--- src/rtl/regfile_wb_arbiter_if.sv ---
// Writeback bus between the three requesters (ALU, LSU, CSR) and the arbiter,
// plus the registered register-file write port the arbiter drives.
//   master : requester side (drives valid/rd_addr/data, observes ready and write port)
//   slave  : arbiter side (drives ready and the write port)
interface regfile_wb_arbiter_if #(
   parameter int unsigned XLEN       = 32,
   parameter int unsigned REG_ADDR_W = 5
);
   logic                  alu_valid;
   logic [REG_ADDR_W-1:0] alu_rd_addr;
   logic [XLEN-1:0]       alu_data;
   logic                  alu_ready;

   logic                  lsu_valid;
   logic [REG_ADDR_W-1:0] lsu_rd_addr;
   logic [XLEN-1:0]       lsu_data;
   logic                  lsu_ready;

   logic                  csr_valid;
   logic [REG_ADDR_W-1:0] csr_rd_addr;
   logic [XLEN-1:0]       csr_data;
   logic                  csr_ready;

   logic                  wr_en;
   logic [REG_ADDR_W-1:0] wr_addr;
   logic [XLEN-1:0]       wr_data;

   modport master (
      output alu_valid, alu_rd_addr, alu_data,
      output lsu_valid, lsu_rd_addr, lsu_data,
      output csr_valid, csr_rd_addr, csr_data,
      input  alu_ready, lsu_ready, csr_ready,
      input  wr_en, wr_addr, wr_data
   );

   modport slave (
      input  alu_valid, alu_rd_addr, alu_data,
      input  lsu_valid, lsu_rd_addr, lsu_data,
      input  csr_valid, csr_rd_addr, csr_data,
      output alu_ready, lsu_ready, csr_ready,
      output wr_en, wr_addr, wr_data
   );
endinterface

--- src/rtl/regfile_wb_arbiter.sv ---
// Round-robin arbiter for the single register-file write port.
// Ports:
//   clk, rst_n        clock, asynchronous active-low reset
//   halt              blocks all grants and freezes the round-robin pointer
//   wb                writeback bus (requester handshakes + registered write port)
//   rs1/rs2_addr      operand read addresses
//   rs1/rs2_fwd_hit   in-flight write targets the operand (combinational)
//   contention_cnt    saturating count of contended cycles
module regfile_wb_arbiter #(
   parameter int unsigned XLEN       = 32,
   parameter int unsigned REG_ADDR_W = 5,
   parameter int unsigned CNT_W      = 16
) (
   input  logic                  clk,
   input  logic                  rst_n,
   input  logic                  halt,
   regfile_wb_arbiter_if.slave   wb,
   input  logic [REG_ADDR_W-1:0] rs1_addr,
   input  logic [REG_ADDR_W-1:0] rs2_addr,
   output logic                  rs1_fwd_hit,
   output logic                  rs2_fwd_hit,
   output logic [CNT_W-1:0]      contention_cnt
);

   localparam int unsigned NUM_REQ = 3;

   logic [1:0]            rr_ptr_q, rr_ptr_d;
   logic                  wr_en_q, wr_en_d;
   logic [REG_ADDR_W-1:0] wr_addr_q, wr_addr_d;
   logic [XLEN-1:0]       wr_data_q, wr_data_d;
   logic [CNT_W-1:0]      cnt_q, cnt_d;

   logic [NUM_REQ-1:0]    req_vld;
   logic [1:0]            start_idx;
   logic [2:0]            scan_idx;
   logic                  gnt_found;
   logic [1:0]            gnt_idx;
   logic                  xfer;
   logic [REG_ADDR_W-1:0] sel_addr;
   logic [XLEN-1:0]       sel_data;
   logic                  multi_vld;
   logic                  contended;

   assign req_vld   = {wb.csr_valid, wb.lsu_valid, wb.alu_valid};
   // Illegal pointer value 3 behaves as ALU-first.
   assign start_idx = (rr_ptr_q == 2'd3) ? 2'd0 : rr_ptr_q;

   // First valid requester scanning from the pointer, wrapping modulo 3.
   always_comb begin
      gnt_found = 1'b0;
      gnt_idx   = 2'd0;
      scan_idx  = 3'd0;
      for (int k = 0; k < 3; k++) begin
         scan_idx = 3'(start_idx) + 3'(k);
         if (scan_idx >= 3'd3) scan_idx = scan_idx - 3'd3;
         if (!gnt_found && req_vld[scan_idx[1:0]]) begin
            gnt_found = 1'b1;
            gnt_idx   = scan_idx[1:0];
         end
      end
   end

   // Grant is suppressed by halt and held off entirely during reset.
   assign xfer = gnt_found & ~halt & rst_n;

   assign wb.alu_ready = xfer & (gnt_idx == 2'd0);
   assign wb.lsu_ready = xfer & (gnt_idx == 2'd1);
   assign wb.csr_ready = xfer & (gnt_idx == 2'd2);

   // Winning payload mux.
   always_comb begin
      sel_addr = wb.alu_rd_addr;
      sel_data = wb.alu_data;
      case (gnt_idx)
         2'd1:    begin sel_addr = wb.lsu_rd_addr; sel_data = wb.lsu_data; end
         2'd2:    begin sel_addr = wb.csr_rd_addr; sel_data = wb.csr_data; end
         default: begin sel_addr = wb.alu_rd_addr; sel_data = wb.alu_data; end
      endcase
   end

   assign multi_vld = (req_vld[0] & req_vld[1]) | (req_vld[0] & req_vld[2]) |
                      (req_vld[1] & req_vld[2]);
   assign contended = halt ? (|req_vld) : multi_vld;

   // Next-state: pointer, output stage and debug counter.
   always_comb begin
      rr_ptr_d  = rr_ptr_q;
      wr_en_d   = 1'b0;
      wr_addr_d = wr_addr_q;
      wr_data_d = wr_data_q;
      cnt_d     = cnt_q;
      if (xfer) begin
         rr_ptr_d = (gnt_idx == 2'd2) ? 2'd0 : gnt_idx + 2'd1;
         // Writes to x0 are accepted but never reach the register file.
         if (sel_addr != '0) begin
            wr_en_d   = 1'b1;
            wr_addr_d = sel_addr;
            wr_data_d = sel_data;
         end
      end
      if (contended && (cnt_q != {CNT_W{1'b1}})) cnt_d = cnt_q + CNT_W'(1);
   end

   always_ff @(posedge clk or negedge rst_n) begin
      if (!rst_n) begin
         rr_ptr_q  <= 2'd0;
         wr_en_q   <= 1'b0;
         wr_addr_q <= '0;
         wr_data_q <= '0;
         cnt_q     <= '0;
      end else begin
         rr_ptr_q  <= rr_ptr_d;
         wr_en_q   <= wr_en_d;
         wr_addr_q <= wr_addr_d;
         wr_data_q <= wr_data_d;
         cnt_q     <= cnt_d;
      end
   end

   assign wb.wr_en        = wr_en_q;
   assign wb.wr_addr      = wr_addr_q;
   assign wb.wr_data      = wr_data_q;
   assign contention_cnt  = cnt_q;

   // Forwarding from the in-flight write; x0 never forwards.
   assign rs1_fwd_hit = wr_en_q & (wr_addr_q == rs1_addr) & (rs1_addr != '0);
   assign rs2_fwd_hit = wr_en_q & (wr_addr_q == rs2_addr) & (rs2_addr != '0);

endmodule
--- src/flat_wrapper.sv ---
// flat-port wrapper written by rule: the top's interface ports become plain ports
module regfile_wb_arbiter_flat 
#(
   parameter int unsigned XLEN       = 32,
   parameter int unsigned REG_ADDR_W = 5,
   parameter int unsigned CNT_W      = 16
)
  (clk, rst_n, halt, rs1_addr, rs2_addr, rs1_fwd_hit, rs2_fwd_hit, contention_cnt, wb_alu_valid, wb_alu_rd_addr, wb_alu_data, wb_lsu_valid, wb_lsu_rd_addr, wb_lsu_data, wb_csr_valid, wb_csr_rd_addr, wb_csr_data, wb_alu_ready, wb_lsu_ready, wb_csr_ready, wb_wr_en, wb_wr_addr, wb_wr_data);
  regfile_wb_arbiter_if #(.XLEN(XLEN), .REG_ADDR_W(REG_ADDR_W)) wb_i ();
  input  logic clk;
  input  logic rst_n;
  input  logic halt;
  input  logic [REG_ADDR_W-1:0] rs1_addr;
  input  logic [REG_ADDR_W-1:0] rs2_addr;
  output logic rs1_fwd_hit;
  output logic rs2_fwd_hit;
  output logic [CNT_W-1:0] contention_cnt;
  input wire logic [$bits(wb_i.alu_valid)-1:0] wb_alu_valid;
  input wire logic [$bits(wb_i.alu_rd_addr)-1:0] wb_alu_rd_addr;
  input wire logic [$bits(wb_i.alu_data)-1:0] wb_alu_data;
  input wire logic [$bits(wb_i.lsu_valid)-1:0] wb_lsu_valid;
  input wire logic [$bits(wb_i.lsu_rd_addr)-1:0] wb_lsu_rd_addr;
  input wire logic [$bits(wb_i.lsu_data)-1:0] wb_lsu_data;
  input wire logic [$bits(wb_i.csr_valid)-1:0] wb_csr_valid;
  input wire logic [$bits(wb_i.csr_rd_addr)-1:0] wb_csr_rd_addr;
  input wire logic [$bits(wb_i.csr_data)-1:0] wb_csr_data;
  output wire logic [$bits(wb_i.alu_ready)-1:0] wb_alu_ready;
  output wire logic [$bits(wb_i.lsu_ready)-1:0] wb_lsu_ready;
  output wire logic [$bits(wb_i.csr_ready)-1:0] wb_csr_ready;
  output wire logic [$bits(wb_i.wr_en)-1:0] wb_wr_en;
  output wire logic [$bits(wb_i.wr_addr)-1:0] wb_wr_addr;
  output wire logic [$bits(wb_i.wr_data)-1:0] wb_wr_data;
  assign wb_i.alu_valid = wb_alu_valid;
  assign wb_i.alu_rd_addr = wb_alu_rd_addr;
  assign wb_i.alu_data = wb_alu_data;
  assign wb_i.lsu_valid = wb_lsu_valid;
  assign wb_i.lsu_rd_addr = wb_lsu_rd_addr;
  assign wb_i.lsu_data = wb_lsu_data;
  assign wb_i.csr_valid = wb_csr_valid;
  assign wb_i.csr_rd_addr = wb_csr_rd_addr;
  assign wb_i.csr_data = wb_csr_data;
  assign wb_alu_ready = wb_i.alu_ready;
  assign wb_lsu_ready = wb_i.lsu_ready;
  assign wb_csr_ready = wb_i.csr_ready;
  assign wb_wr_en = wb_i.wr_en;
  assign wb_wr_addr = wb_i.wr_addr;
  assign wb_wr_data = wb_i.wr_data;
  regfile_wb_arbiter #(.XLEN(XLEN), .REG_ADDR_W(REG_ADDR_W), .CNT_W(CNT_W)) u_core (.clk(clk), .rst_n(rst_n), .halt(halt), .wb(wb_i), .rs1_addr(rs1_addr), .rs2_addr(rs2_addr), .rs1_fwd_hit(rs1_fwd_hit), .rs2_fwd_hit(rs2_fwd_hit), .contention_cnt(contention_cnt));
endmodule
--- config.mk ---
export PLATFORM = ihp-sg13g2
export DESIGN_NAME = regfile_wb_arbiter_flat
export DESIGN_NICKNAME = d
export VERILOG_FILES = /design/src/rtl/regfile_wb_arbiter_if.sv /design/src/rtl/regfile_wb_arbiter.sv /design/src/flat_wrapper.sv
export SDC_FILE = /design/constraint.sdc
export NUM_CORES = 1
export LEC_CHECK = 0
export ABC_AREA = 1
export BUFFER_PORTS_ARGS = -buffer_cell sg13g2_buf_2
export CAP_MARGIN = 5
export CORE_ASPECT_RATIO = 0.5
export CORE_MARGIN = 24
export CORE_UTILIZATION = 35
export DETAILED_ROUTE_END_ITERATION = 10
export PLACE_DENSITY = 0.75
export SLEW_MARGIN = 40
export SYNTH_ARGS = -nofsm -noshare
export SYNTH_HDL_FRONTEND = slang
export SYNTH_SLANG_ARGS = --single-unit
--- constraint.sdc ---
create_clock -name clk -period 1.61 [get_ports clk]
set_clock_uncertainty 0.2 [all_clocks]
set_input_delay 0.2415 -clock clk [delete_from_list [all_inputs] [get_ports clk]]
set_output_delay 0.2415 -clock clk [all_outputs]
set_load 0.01 [all_outputs]
* Word-level counts from Yosys, hierarchy flattened
Cells that the tools add are included.
Word-level totals: flip-flop bits (word level) 56, input bits 127, output and inout port bits 59, logic and storage cells 72
Cells by class: add/subtract/negate cells 7, order comparisons 6, equality and inequality tests 6, muxes and demuxes 22, bitwise logic cells 15, reduce and logical (&&, ||, !) cells 11
Operators with widths (number):
- $pmux W32 S2 | 1
- $add A16 B1 Y16 const B | 1
- $mux W2 | 8
- $ne A16 B16 Y1 const B | 1
- $reduce_bool A5 Y1 | 3
- $and A1 B1 Y1 | 12
- $eq A5 B5 Y1 | 2
- $pmux W5 S2 | 1
- $lt A2 B3 Y1 const B | 3
- $mux W1 | 9
- $bmux W1 S2 | 3
- $ge A3 B2 Y1 const B | 2
- $sub A2 B2 Y2 const B | 3
- $eq A2 B2 Y1 const B | 2
- $add A2 B1 Y3 const B | 1
- $add A2 B2 Y3 const B | 1
- $logic_and A1 B1 Y1 | 3
- $reduce_or A3 Y1 | 1
- $add A2 B1 Y2 const B | 1
- $eq A2 B1 Y1 const B | 1
- $ge A2 B2 Y1 const B | 1
- $logic_not A1 Y1 | 2
- $logic_not A2 Y1 | 1
- $or A1 B1 Y1 | 2
- 2 further kinds | 2

* Depth between registers and ports, before layout
Gate-level depths: netlist of the first run.
depth in word-level cells 18, depth in mapped cells 19, depth with buffers taken out 17

* Least setup slack after synthesis of the first run
Ideal clock, no wire load.
path type reg-to-reg, start register u_core.cnt_q[0], in the netlist u_core.contention_cnt[0], end register u_core.cnt_q[7], in the netlist u_core.contention_cnt[7], library setup time 0.127 ns, arrival time 1.499 ns, required time 1.283 ns, setup slack -0.216 ns, stages on the path, launching flop included 16, buffers on the path 1, clock period less this slack 1.826 ns, cell sequence dfrbpq_1 -> nand3_1 -> nor2b_2 -> nand3_1 -> nor2b_2 -> nand3_1 -> inv_1 -> nand3_1 -> nor2b_2 -> nand2_2 -> nor2b_2 -> nand2_2 -> nand2_2 -> buf_8 -> nand2_1 -> o21ai_1
Between the ends: longest elaborated chain between the ends 2, elaborated cells between the ends (all ways) 3, classes of those cells 1 x add/sub; 1 x eq/ne; 1 x reduce/logical
Ends and longest elaborated chain:
- start: declaration | line regfile_wb_arbiter.sv:31 | logic [CNT_W-1:0] cnt_q, cnt_d;
- start signal: assignment | line regfile_wb_arbiter.sv:116 | cnt_q <= cnt_d;
- branches (longest 2 deep; another with $add A16 B1 Y16)
Several ways; the timed one is not identified. A chain may end at the register's enable or synchronous reset.

* Final worst setup path of the first run
start register u_core.rr_ptr_q[0], end register u_core.wr_data_q[19], in the netlist u_core.wb.wr_data[19]
Between the ends: longest elaborated chain between the ends 17, elaborated cells between the ends (all ways) 37, classes of those cells 5 x add/sub; 3 x order compare; 3 x eq/ne; 18 x mux; 2 x bitwise; 6 x reduce/logical
Ends and longest elaborated chain:
- start: declaration | line regfile_wb_arbiter.sv:27 | logic [1:0] rr_ptr_q, rr_ptr_d;
- start signal: assignment | line regfile_wb_arbiter.sv:112 | rr_ptr_q <= rr_ptr_d;
- $eq A2 B2 Y1 | line regfile_wb_arbiter.sv:46 | assign start_idx = (rr_ptr_q == 2'd3) ? 2'd0 : rr_ptr_q;
- $mux W2 (*) | line regfile_wb_arbiter.sv:46
- branches (longest 15 deep; another with $add A2 B1 Y3)
- end signal: assignment | line regfile_wb_arbiter.sv:115 | wr_data_q <= wr_data_d;
- end: declaration | line regfile_wb_arbiter.sv:30 | logic [XLEN-1:0] wr_data_q, wr_data_d;
Mark *: on every way between the ends. The select of a mux whose other input is x is not followed.

==> results of run 1 <==
per-stage QoR:
stage               worst slack (ns)  hold slack [ns]  area [µm²]  util, %  setup TNS [ns]
floorplan                    -0.1681          0.09071        6468        -          -5.225
finish                       -0.3857          0.06330        9732    57.02          -17.06
CTS                          -0.2527          0.05894        9471    55.48          -12.15
global placement             -0.2546          0.07667        8684    50.87          -10.89
global route                 -0.4909          0.05503        9732    57.02          -24.26
detailed placement           -0.3766          0.07990        8684    50.87          -16.37
registers in the layout (all words and copies together) (netlist names):
name / cells
u_core.wb.wr_addr: 5
u_core.rr_ptr_q: 2
u_core.contention_cnt: 16
u_core.wb.wr_en: 1
u_core.wb.wr_data: 32
cells by family after synthesis:
group | after synthesis | share of synthesized area, %
AO/OA/AOI/OAI | 95 | 14.98
XOR/XNOR | 22 | 5.137
buffers and inverters | 78 | 9.135
flip-flops | 56 | 44.13
AND/OR/NAND/NOR | 206 | 26.62
critical path, cell delays in order, from the launching register on:
cell      delay, ns
dfrbpq_2       0.22
xnor2_1        0.10
buf_2          0.12
nand2_2        0.07
nand3_1        0.04
nor2_1         0.04
nor2b_2        0.06
nand2_2        0.13
buf_1          0.10
nand2_1        0.06
nand2_2        0.08
nor2_2         0.08
nand2_2        0.06
nor2b_2        0.06
nand2_2        0.09
nand2_2        0.15
buf_8          0.13
nand2_2        0.05
nand2_2        0.03
cell usage in the layout, fill, tap and decap left out:
master,n
nor4_1,3
dfrbpq_1,51
nand2_1,54
inv_1,49
a21oi_1,5
buf_2,203
o21ai_1,50
nand2_2,74
inv_2,4
buf_4,2
nand4_1,1
nand3_1,42
buf_1,112
buf_8,32
a22oi_1,35
inv_4,1
nor2_2,9
a21o_1,2
nor2_1,9
nor3_1,1
xor2_1,10
xnor2_1,12
dfrbpq_2,5
nor3_2,4
nand2b_1,2
nor2b_2,7
a21oi_2,3
worst max path at each step:
stage,start,endpoint,slack [ns],cells after the start
after detailed placement,u_core.rr_ptr_q[0],u_core.wb.wr_data[27],-0.38,15
final,u_core.rr_ptr_q[0],u_core.wb.wr_data[19],-0.39,18
after global placement,u_core.rr_ptr_q[0],u_core.wb.wr_data[19],-0.25,15
after global routing,u_core.rr_ptr_q[0],u_core.wb.wr_data[7],-0.49,17
after floorplan,u_core.contention_cnt[1],u_core.contention_cnt[7],-0.17,15
after CTS,u_core.rr_ptr_q[0],u_core.wb.wr_data[19],-0.25,18
power by group through the flow:
stage / Clock, mW / Sequential (mW) / Combinational [mW]
detailed placement: 0 / 2.87 / 2.94
floorplan: 0 / 2.97 / 1.53
finish: 0.797 / 2.87 / 3.56
global placement: 0 / 2.87 / 2.86
global route: 0.875 / 2.91 / 3.91
CTS: 0.817 / 2.86 / 3.26
what timing repair did:
item	CTS	global route
gates resized for setup	48	27
pin swaps	15	18
setup endpoints to repair	58	58
setup buffers	40	27
layout make-up:
cell class | count | area, µm²
inverter | 54 | 306.6
clock buffer | 15 | 255.8
multi-input combinational | 323 | 3235
fill | 934 | 7337
sequential | 56 | 2752
timing repair buffer | 334 | 3182
layer usage:
metal	part of all wire [%]	vias up	GRT usage, %
Metal5	0	-	0
Metal4	4.1	0	0.5193
Metal3	34	101	9.880
Metal2	62	1848	21.17
Metal1	-	2186	-
==> flow_summary.json, run 1 <==
{
  "synthDistinctLibCells": 24,
  "layout_min_cycle_time_ns": 1.996,
  "dieArea_um2": 33640,
  "fin_crit_sh_pct": 124.0,
  "cts_inserted_buffers": 9,
  "ys_warn_count": 1,
  "syn2layout_area_growth_pct": 56.52,
  "synthTopCellsByArea": "dfrbpq_1, nand2_1, o21ai_1, nand3_1, a22oi_1",
  "tapCellCount": 0,
  "status": "finished with violations",
  "clk_pin_slew_ns": 0.03,
  "drt-pass1-iter-count": 4,
  "arrival_ns": 1.86,
  "syn-cell-area_um2": 6218,
  "die_x_um": 236.5,
  "switching_power_mw": 2.461,
  "insertion_delay_ns": 0.18,
  "yosysTopAreaCellShare_pct": 44.13,
  "initial_core_util_pct": 36.43,
  "combPwrFrac_pct": 49.3,
  "track_usage_pct": 7.532,
  "clk_path_buf_depth": 2,
  "fmax_mhz": 501.1,
  "wl_metal2_um": 12480,
  "setup_viol": 58,
  "ir_worst_vdd_uv": 16060,
  "critPathRequiredTime_ns": 1.47,
  "postRouteWirelength_um": 19990,
  "tightest_slew_ns": 0.2413,
  "synthesis.nets": 584,
  "synth_ff_type": "dfrbpq_1",
  "p_total_mw": 7.227,
  "layout-drive-gt1-share_pct": 43.99,
  "first_iter_violations": 233,
  "hold_viol_final": 0,
  "fp.coreArea_um2": 17070,
  "share_seq_of_total_power_pct": 39.7,
  "critical_path_class": "flop to flop",
  "synth_top_area_cell": "dfrbpq_1",
  "rows": 24,
  "io_pins": 186,
  "power_switching_share_pct": 34.05,
  "antenna_found_initial": 0,
  "metal3_length_um": 6700,
  "start_kind": "flop",
  "fin_nets": 905,
  "hp-class": "input port to asynchronous set/reset pin",
  "grt_max_degree": 9,
  "violations": "setup timing",
  "drv_cap": 0,
  "grt_overflow": 0,
  "r2r_slack_ns": -0.39,
  "worstReg2RegStart": "u_core.rr_ptr_q[0]",
  "htreeDepth": 3,
  "grt_pass1_vias": 4184,
  "cts_root_buf": "buf_8",
  "vias": 4135,
  "ys_seq_elements": 56,
  "antenna_cells": 0,
  "worstRegToRegCells": 18,
  "globalplace.congestion": 0.5158,
  "synth.avg_cell_area_um2": 13.61,
  "synth_cells": 457,
  "dpl.cell_count": 713,
  "fin_ws_ns": -0.3857,
  "cts_hold_buf": 0,
  "power_density_nw_per_um2": 742.5,
  "die_y_um": 142.3,
  "ys_top_cells_by_count": "nand2_1, dfrbpq_1, inv_1, o21ai_1, nand3_1",
  "yosysSeqAreaShare_pct": 44.13,
  "cts_tree": "done",
  "power.leakage_nw": 533.8,
  "crit_path_end_kind": "flop",
  "wl_per_cell_um": 25.57,
  "synth.most_common_cell": "nand2_1",
  "drcViolationCount": 0,
  "io_buffer_count": 185,
  "drv_slew": 0,
  "clock_power_share_pct": 11.0,
  "grt_first_pass_wirelength_um": 28870,
  "r2r_end": "u_core.wb.wr_data[19]",
  "p_int_mw": 4.765,
  "antenna_left": 0,
  "instances_no_fill": 782,
  "cts.sinks": 56,
  "avgViaCountPerCell": 5.288,
  "relSlewSlack_pct": 90.37,
  "dp_hpwl_um": 16040,
  "path_max_fanout": 8,
  "route.metal4.wl_um": 811,
  "rsz0062_at_grt": "yes",
  "drv_fanout": 0
}
Power figures use the tool's default switching activity.
==> inputs of run 2 (changes only) <==
==> constraint.sdc (replaced) <==
create_clock -name clk -period 1.61 [get_ports clk]
set_clock_uncertainty 0.2 [all_clocks]
set_input_delay 0.161 -clock clk [delete_from_list [all_inputs] [get_ports clk]]
set_output_delay 0.161 -clock clk [all_outputs]
set_load 0.01 [all_outputs]
==> run 2 against run 1 <==
The run still ends with setup timing unresolved. Highest routed layer is now Metal5. Maximum frequency down 0.43%. Cell count down 2.4%. Via count up 0.70%. Clock power up 0.5%. Power down 0.88%. Global-route usage up 0.26 points. First-iteration DRC count up 34%. Largest power group unchanged. Register-to-register slack about the same. Non-clock buffer count down 20.
==> flow_summary.json, run 2 (synthesized netlist as in run 1, its figures left out) <==
{
  "layout_min_cycle_time_ns": 2.004,
  "cp-startpoint": "u_core.rr_ptr_q[0]",
  "fin_ws_ns": -0.3944,
  "start_kind": "flop",
  "die_y_um": 142.3,
  "fmax_mhz": 498.9,
  "relSlewSlack_pct": 89.79,
  "track_usage_pct": 7.796,
  "worstPathCellList": "xnor2_1, buf_1, nand2_1, nand3_1, nand3_1, nand2_2, buf_8, a22oi_1, nand2_2, nor2_2, nand2_2, nand2_2, buf_8, buf_8, nand2_2, nand2_1",
  "fin_nets": 885,
  "layout-drive-gt1-share_pct": 44.43,
  "critPathMaxStageDelay_ns": 0.21,
  "setup_tns_ns": -16.13,
  "setup_viol": 56,
  "htreeDepth": 3,
  "crit_path_end_kind": "flop",
  "tightest_slew_ns": 0.2560,
  "power_density_nw_per_um2": 742.1,
  "cts_inserted_buffers": 9,
  "dieArea_um2": 33640,
  "tapCellCount": 0,
  "fp.coreArea_um2": 17070,
  "drv_fanout": 0,
  "worstRegToRegCells": 16,
  "wl_per_cell_um": 26.63,
  "grt_max_degree": 9,
  "initial_core_util_pct": 36.43,
  "io_pins": 186,
  "syn2layout_area_growth_pct": 55.24,
  "r2r_slack_ns": -0.39,
  "clk_path_buf_depth": 2,
  "rsz0062_at_grt": "yes",
  "pre_cts_ws_ns": -0.3927,
  "path_max_fanout": 8,
  "final_util_pct": 56.55,
  "arrival_ns": 1.87,
  "die_x_um": 236.5,
  "hp-class": "input port to flop",
  "first_iter_violations": 312,
  "crit_top_cell": "nand2_2",
  "power.leakage_nw": 540.5,
  "crit_end": "u_core.wb.wr_addr[1]",
  "rows": 24,
  "status": "finished with violations",
  "drv_cap": 0,
  "violations": "setup timing",
  "critPathSlowestCell": "dfrbpq_2",
  "final_common_cell": "buf_2",
  "critPathRequiredTime_ns": 1.47,
  "io_buffer_count": 185,
  "critical_path_class": "flop to flop",
  "vias": 4164,
  "fin_crit_sh_pct": 124.5,
  "cts_tree": "done",
  "worstReg2RegStart": "u_core.rr_ptr_q[0]",
  "grt_overflow": 0,
  "ir_worst_vdd_uv": 14690,
  "cts.sinks": 56,
  "globalplace.congestion": 0.5267,
  "grt_pass1_vias": 4096,
  "avgViaCountPerCell": 5.457,
  "final_cell_mix": "buf_2, buf_1, nand2_2",
  "antenna_cells": 0,
  "dp_hpwl_um": 16520,
  "antenna_left": 0,
  "clk_pin_slew_ns": 0.03,
  "r2r_end": "u_core.wb.wr_addr[1]",
  "postRouteWirelength_um": 20320,
  "drt-pass1-iter-count": 5,
  "grt_first_pass_wirelength_um": 29560,
  "insertion_delay_ns": 0.18,
  "largest_register_ffs": 32,
  "cts_root_buf": "buf_8",
  "drcViolationCount": 0,
  "antenna_found_initial": 0,
  "num-fill-cells": 940,
  "hold_viol_final": 0,
  "drv_slew": 0
}
run 2: changes by cell type in the layout (fill, tap and decap cells not counted), moves of 2 or more:
cell     delta
buf_2       -5
nand2_1     -3
buf_16      +3
buf_8       -3
nor3_2      -2
nor3_1      +2
nand2_2     +3
buf_1      -15
run 2: cell type report:
cell class	count	area (µm²)	share of cell area, %
repair buffers	314	3103	32.14
flip-flops and latches	56	2752	28.51
multi-input cells	323	3230	33.46
inverters	54	304.8	3.158
clock buffers	16	263.1	2.726
run 2: per-stage QoR:
stage / power [mW] / instance area (µm²) / instances / hold WS [ns]
6_report: 7.163 / 9653 / 763 / 0.05186
5_1_grt: 7.627 / 9653 / 763 / 0.04774
4_1_cts: 6.913 / 9419 / 763 / 0.03190
3_5_place_dp: 5.810 / 8686 / 716 / 0.07889
3_3_place_gp: 5.719 / 8678 / 715 / 0.07595
2_1_floorplan: 4.498 / 6465 / 457 / 0.05801
run 2: power by group:
| part | switching [mW] | internal (mW) |
|---|---|---|
| logic | 1.82 | 1.67 |
| clock network | 0.340 | 0.461 |
| registers | 0.265 | 2.61 |
run 2: worst min path at each step:
stage / from / end / slack (ns) / cells after the start
3_3_place_gp: u_core.wb.wr_data[5] / u_core.wb.wr_data[5] / 0.08 / 2
5_1_grt: wb_alu_data[5] / u_core.wb.wr_data[5] / 0.05 / 5
4_1_cts: wb_alu_data[10] / u_core.wb.wr_data[10] / 0.03 / 5
3_5_place_dp: u_core.wb.wr_data[1] / u_core.wb.wr_data[1] / 0.08 / 2
6_report: wb_alu_data[16] / u_core.wb.wr_data[16] / 0.05 / 5
2_1_floorplan: rst_n / u_core.contention_cnt[10] / 0.06 / 0
run 2: layer usage:
layer | routed length, µm | vias to the layer above | track usage [%]
Metal3 | 6437 | 149 | 9.419
Metal1 | - | 2157 | -
Metal5 | 28 | - | 0
Metal2 | 12520 | 1855 | 23.05
Metal4 | 1335 | 3 | 0.4527
run 2: repair_timing:
action | in CTS | in global routing
endpoints found under the setup margin | 56 | 58
pin swaps | 10 | 12
endpoints found under the hold margin | 1 | 0
cloned | 0 | 0
gates resized for setup | 46 | 35
hold buffers | 1 | 0
setup buffers | 30 | 7
run 2: critical path, delay by kind of cell (launching register included):
| kind | cells | cell delay [ns] |
|---|---|---|
| xor+xnor | 1 | 0.16 |
| buf+inv | 4 | 0.40 |
| compound gates | 1 | 0.13 |
| simple gates | 10 | 0.77 |
| flops | 1 | 0.21 |
==> inputs of run 3 (changes only) <==
--- a/config.mk
+++ b/config.mk
@@ -5,14 +5,13 @@
 export SDC_FILE = /design/constraint.sdc
 export NUM_CORES = 1
 export LEC_CHECK = 0
-export ABC_AREA = 1
 export BUFFER_PORTS_ARGS = -buffer_cell sg13g2_buf_2
 export CAP_MARGIN = 5
 export CORE_ASPECT_RATIO = 0.5
 export CORE_MARGIN = 24
 export CORE_UTILIZATION = 35
 export DETAILED_ROUTE_END_ITERATION = 10
-export PLACE_DENSITY = 0.75
+export PLACE_DENSITY = 0.76
 export SLEW_MARGIN = 40
 export SYNTH_ARGS = -nofsm -noshare
 export SYNTH_HDL_FRONTEND = slang
==> run 3 against run 2 <==
The flow still finishes with violations (setup timing). Critical path depth shrank 7. Combinational power shrank 64%. Sequential cell count is the same. Maximum frequency grew 17%. Cell count shrank 25%. Non-clock buffer count shrank 61. Core utilization shrank 4.8 points. Via count shrank 25%. Critical path type unchanged. Largest cell class is now flip-flops and latches. Largest power group is now sequential cells.
==> flow_summary.json, run 3 <==
{
  "rsz0062_at_grt": "yes",
  "drcViolationCount": 0,
  "crit_path_end_kind": "flop",
  "critPathRequiredTime_ns": 1.47,
  "largest_register_ffs": 32,
  "grt_overflow": 0,
  "multiInputGateArea_um2": 2620,
  "final_common_cell": "buf_2",
  "io_buffer_count": 185,
  "die_y_um": 137.9,
  "fp.coreArea_um2": 15610,
  "synth.avg_cell_area_um2": 17.84,
  "drv_cap": 0,
  "ir_worst_vdd_uv": 6030,
  "grt_first_pass_wirelength_um": 24540,
  "synth_top_area_cell": "dfrbpq_1",
  "cts_inserted_buffers": 9,
  "syn2layout_area_growth_pct": 42.77,
  "ys_warn_count": 1,
  "cts_root_buf": "buf_8",
  "drv_fanout": 0,
  "share_seq_of_total_power_pct": 55.5,
  "track_usage_pct": 6.965,
  "drv_slew": 0,
  "pre_cts_ws_ns": -0.1363,
  "layout_min_cycle_time_ns": 1.719,
  "grt_pass1_vias": 3218,
  "die_x_um": 227.8,
  "setup_viol": 35,
  "first_iter_violations": 178,
  "tightest_slew_ns": 0.2234,
  "violations": "setup timing",
  "drt-pass1-iter-count": 4,
  "globalplace.congestion": 0.5056,
  "postRouteWirelength_um": 16860,
  "route.metal4.wl_um": 965,
  "wl_metal2_um": 10910,
  "power.leakage_nw": 531.7,
  "tapCellCount": 0,
  "arrival_ns": 1.58,
  "ys_top_cells_by_count": "nand2_1, dfrbpq_1, mux2_1, a22oi_1",
  "setup_tns_ns": -3.229,
  "power_switching_share_pct": 23.43,
  "yosysSeqAreaShare_pct": 48.52,
  "rows": 23,
  "io_pins": 186,
  "antenna_cells": 0,
  "clock_power_share_pct": 17.1,
  "initial_core_util_pct": 36.24,
  "insertion_delay_ns": 0.18,
  "dieArea_um2": 31410,
  "hp-class": "input port to flop",
  "final_cell_mix": "buf_2, nand2_1, buf_1",
  "fmax_mhz": 581.7,
  "seq_area_um2": 2747,
  "clk_pin_slew_ns": 0.03,
  "cts.sinks": 56,
  "synthTopCellsByArea": "dfrbpq_1, mux2_1, nand2_1, a22oi_1, xnor2_1",
  "combPwrFrac_pct": 27.3,
  "relSlewSlack_pct": 91.09,
  "switching_power_mw": 1.084,
  "status": "finished with violations",
  "critical_path_class": "flop to flop",
  "wl_per_cell_um": 29.62,
  "synthesis.nets": 444,
  "ys_seq_elements": 56,
  "synth.most_common_cell": "nand2_1",
  "num-fill-cells": 878,
  "synth_cells": 317,
  "synthDistinctLibCells": 30,
  "vias": 3128,
  "start_kind": "flop",
  "grt_max_degree": 9,
  "fin_crit_sh_pct": 106.8,
  "htreeDepth": 3,
  "synth_ff_type": "dfrbpq_1",
  "hold_viol_final": 0,
  "antenna_left": 0,
  "avgViaCountPerCell": 5.497,
  "antenna_found_initial": 0,
  "clk_path_buf_depth": 2,
  "power_density_nw_per_um2": 573.1,
  "dp_hpwl_um": 14420,
  "yosysTopAreaCellShare_pct": 48.52,
  "fin_nets": 691,
  "p_int_mw": 3.543,
  "layout-drive-gt1-share_pct": 37.96,
  "path_max_fanout": 8,
  "fin_ws_ns": -0.1091,
  "syn-cell-area_um2": 5655,
  "final_util_pct": 51.73,
  "metal3_length_um": 4982,
  "cts_tree": "done"
}
[run 3: changes by cell type after synthesis, sizes merged, moves of 7 or more]
cell and change:
o21ai -38, mux2 +36, nand3 -37, nor2 -13, buf -7, and4 +9
inv -42, nand2 -57
[run 3: logic make-up (layout without fill, tap and decap cells)]
family                 Yosys count  after routing  synth area share [%]
XOR/XNOR                        21             21                 5.391
flip-flops                      56             56                 48.52
AO/OA/AOI/OAI                   57             57                 11.02
buffers and inverters           29            281                 5.808
AND/OR/NAND/NOR                118            118                 17.71
multiplexers                    36             36                 11.55
[run 3: timing repair]
action                                  in CTS  in global routing
endpoints found under the setup margin      37                 48
hold buffers                                 1                  0
pin swaps                                    6                 16
resized for setup                            2                 11
endpoints found under the hold margin        2                  0
cloned                                       0                  0
setup buffers                                6                  5
[run 3: through the flow]
stage	power, mW	hold slack (ns)	instances	instance area, µm²
2_1_floorplan	3.173	0.05801	317	5666
3_3_place_gp	3.803	0.08043	542	7622
3_5_place_dp	3.840	0.08533	542	7622
4_1_cts	4.648	0.03658	565	7969
5_1_grt	4.868	0.03436	569	8074
6_report	4.627	0.05148	569	8074
[run 3: routing by layer]
| metal | GRT usage [%] | vias up | share of wire, % |
|---|---|---|---|
| Metal1 | - | 1661 | - |
| Metal2 | 21.38 | 1350 | 65 |
| Metal3 | 7.826 | 117 | 30 |
| Metal4 | 0.1941 | 0 | 5.7 |
| Metal5 | 0 | - | 0 |
[run 3: area by class of cell]
type,instances,area share [%]
sequential,56,34.02
multi-input combinational,232,32.45
timing repair buffer,253,29.46
clock buffer,16,3.258
inverter,12,0.8090
[run 3: path summary, 6_finish.rpt]
check,cells past startpoint,slack (ns),start,endpoint
hold / removal,4,0.05,wb_csr_data[1],u_core.wb.wr_data[1]
max in group asynchronous,4,0.50,rst_n,u_core.wb.wr_data[0]
setup / recovery,9,-0.11,u_core.rr_ptr_q[1],u_core.wb.wr_data[24]
min in group asynchronous,2,0.17,rst_n,u_core.rr_ptr_q[0]
setup reg to reg,9,-0.11,u_core.rr_ptr_q[1],u_core.wb.wr_data[24]
hold reg to reg,1,0.09,u_core.contention_cnt[7],u_core.contention_cnt[7]
[run 3: worst max-delay path, cell delays in order, from the launching register on]
cell	delay, ns
dfrbpq_2	0.20
nand2b_1	0.09
a21o_1	0.12
a21oi_2	0.11
a221oi_1	0.23
and4_1	0.23
a21oi_2	0.10
buf_8	0.12
buf_16	0.08
mux2_1	0.13
[run 3: power groups by stage]
| stage | Sequential (mW) | Clock [mW] | Combinational, mW |
|---|---|---|---|
| 3_3_place_gp | 2.58 | 0 | 1.22 |
| 2_1_floorplan | 2.65 | 0 | 0.523 |
| 5_1_grt | 2.61 | 0.859 | 1.40 |
| 4_1_cts | 2.57 | 0.806 | 1.27 |
| 6_report | 2.57 | 0.793 | 1.27 |
| 3_5_place_dp | 2.58 | 0 | 1.26 |
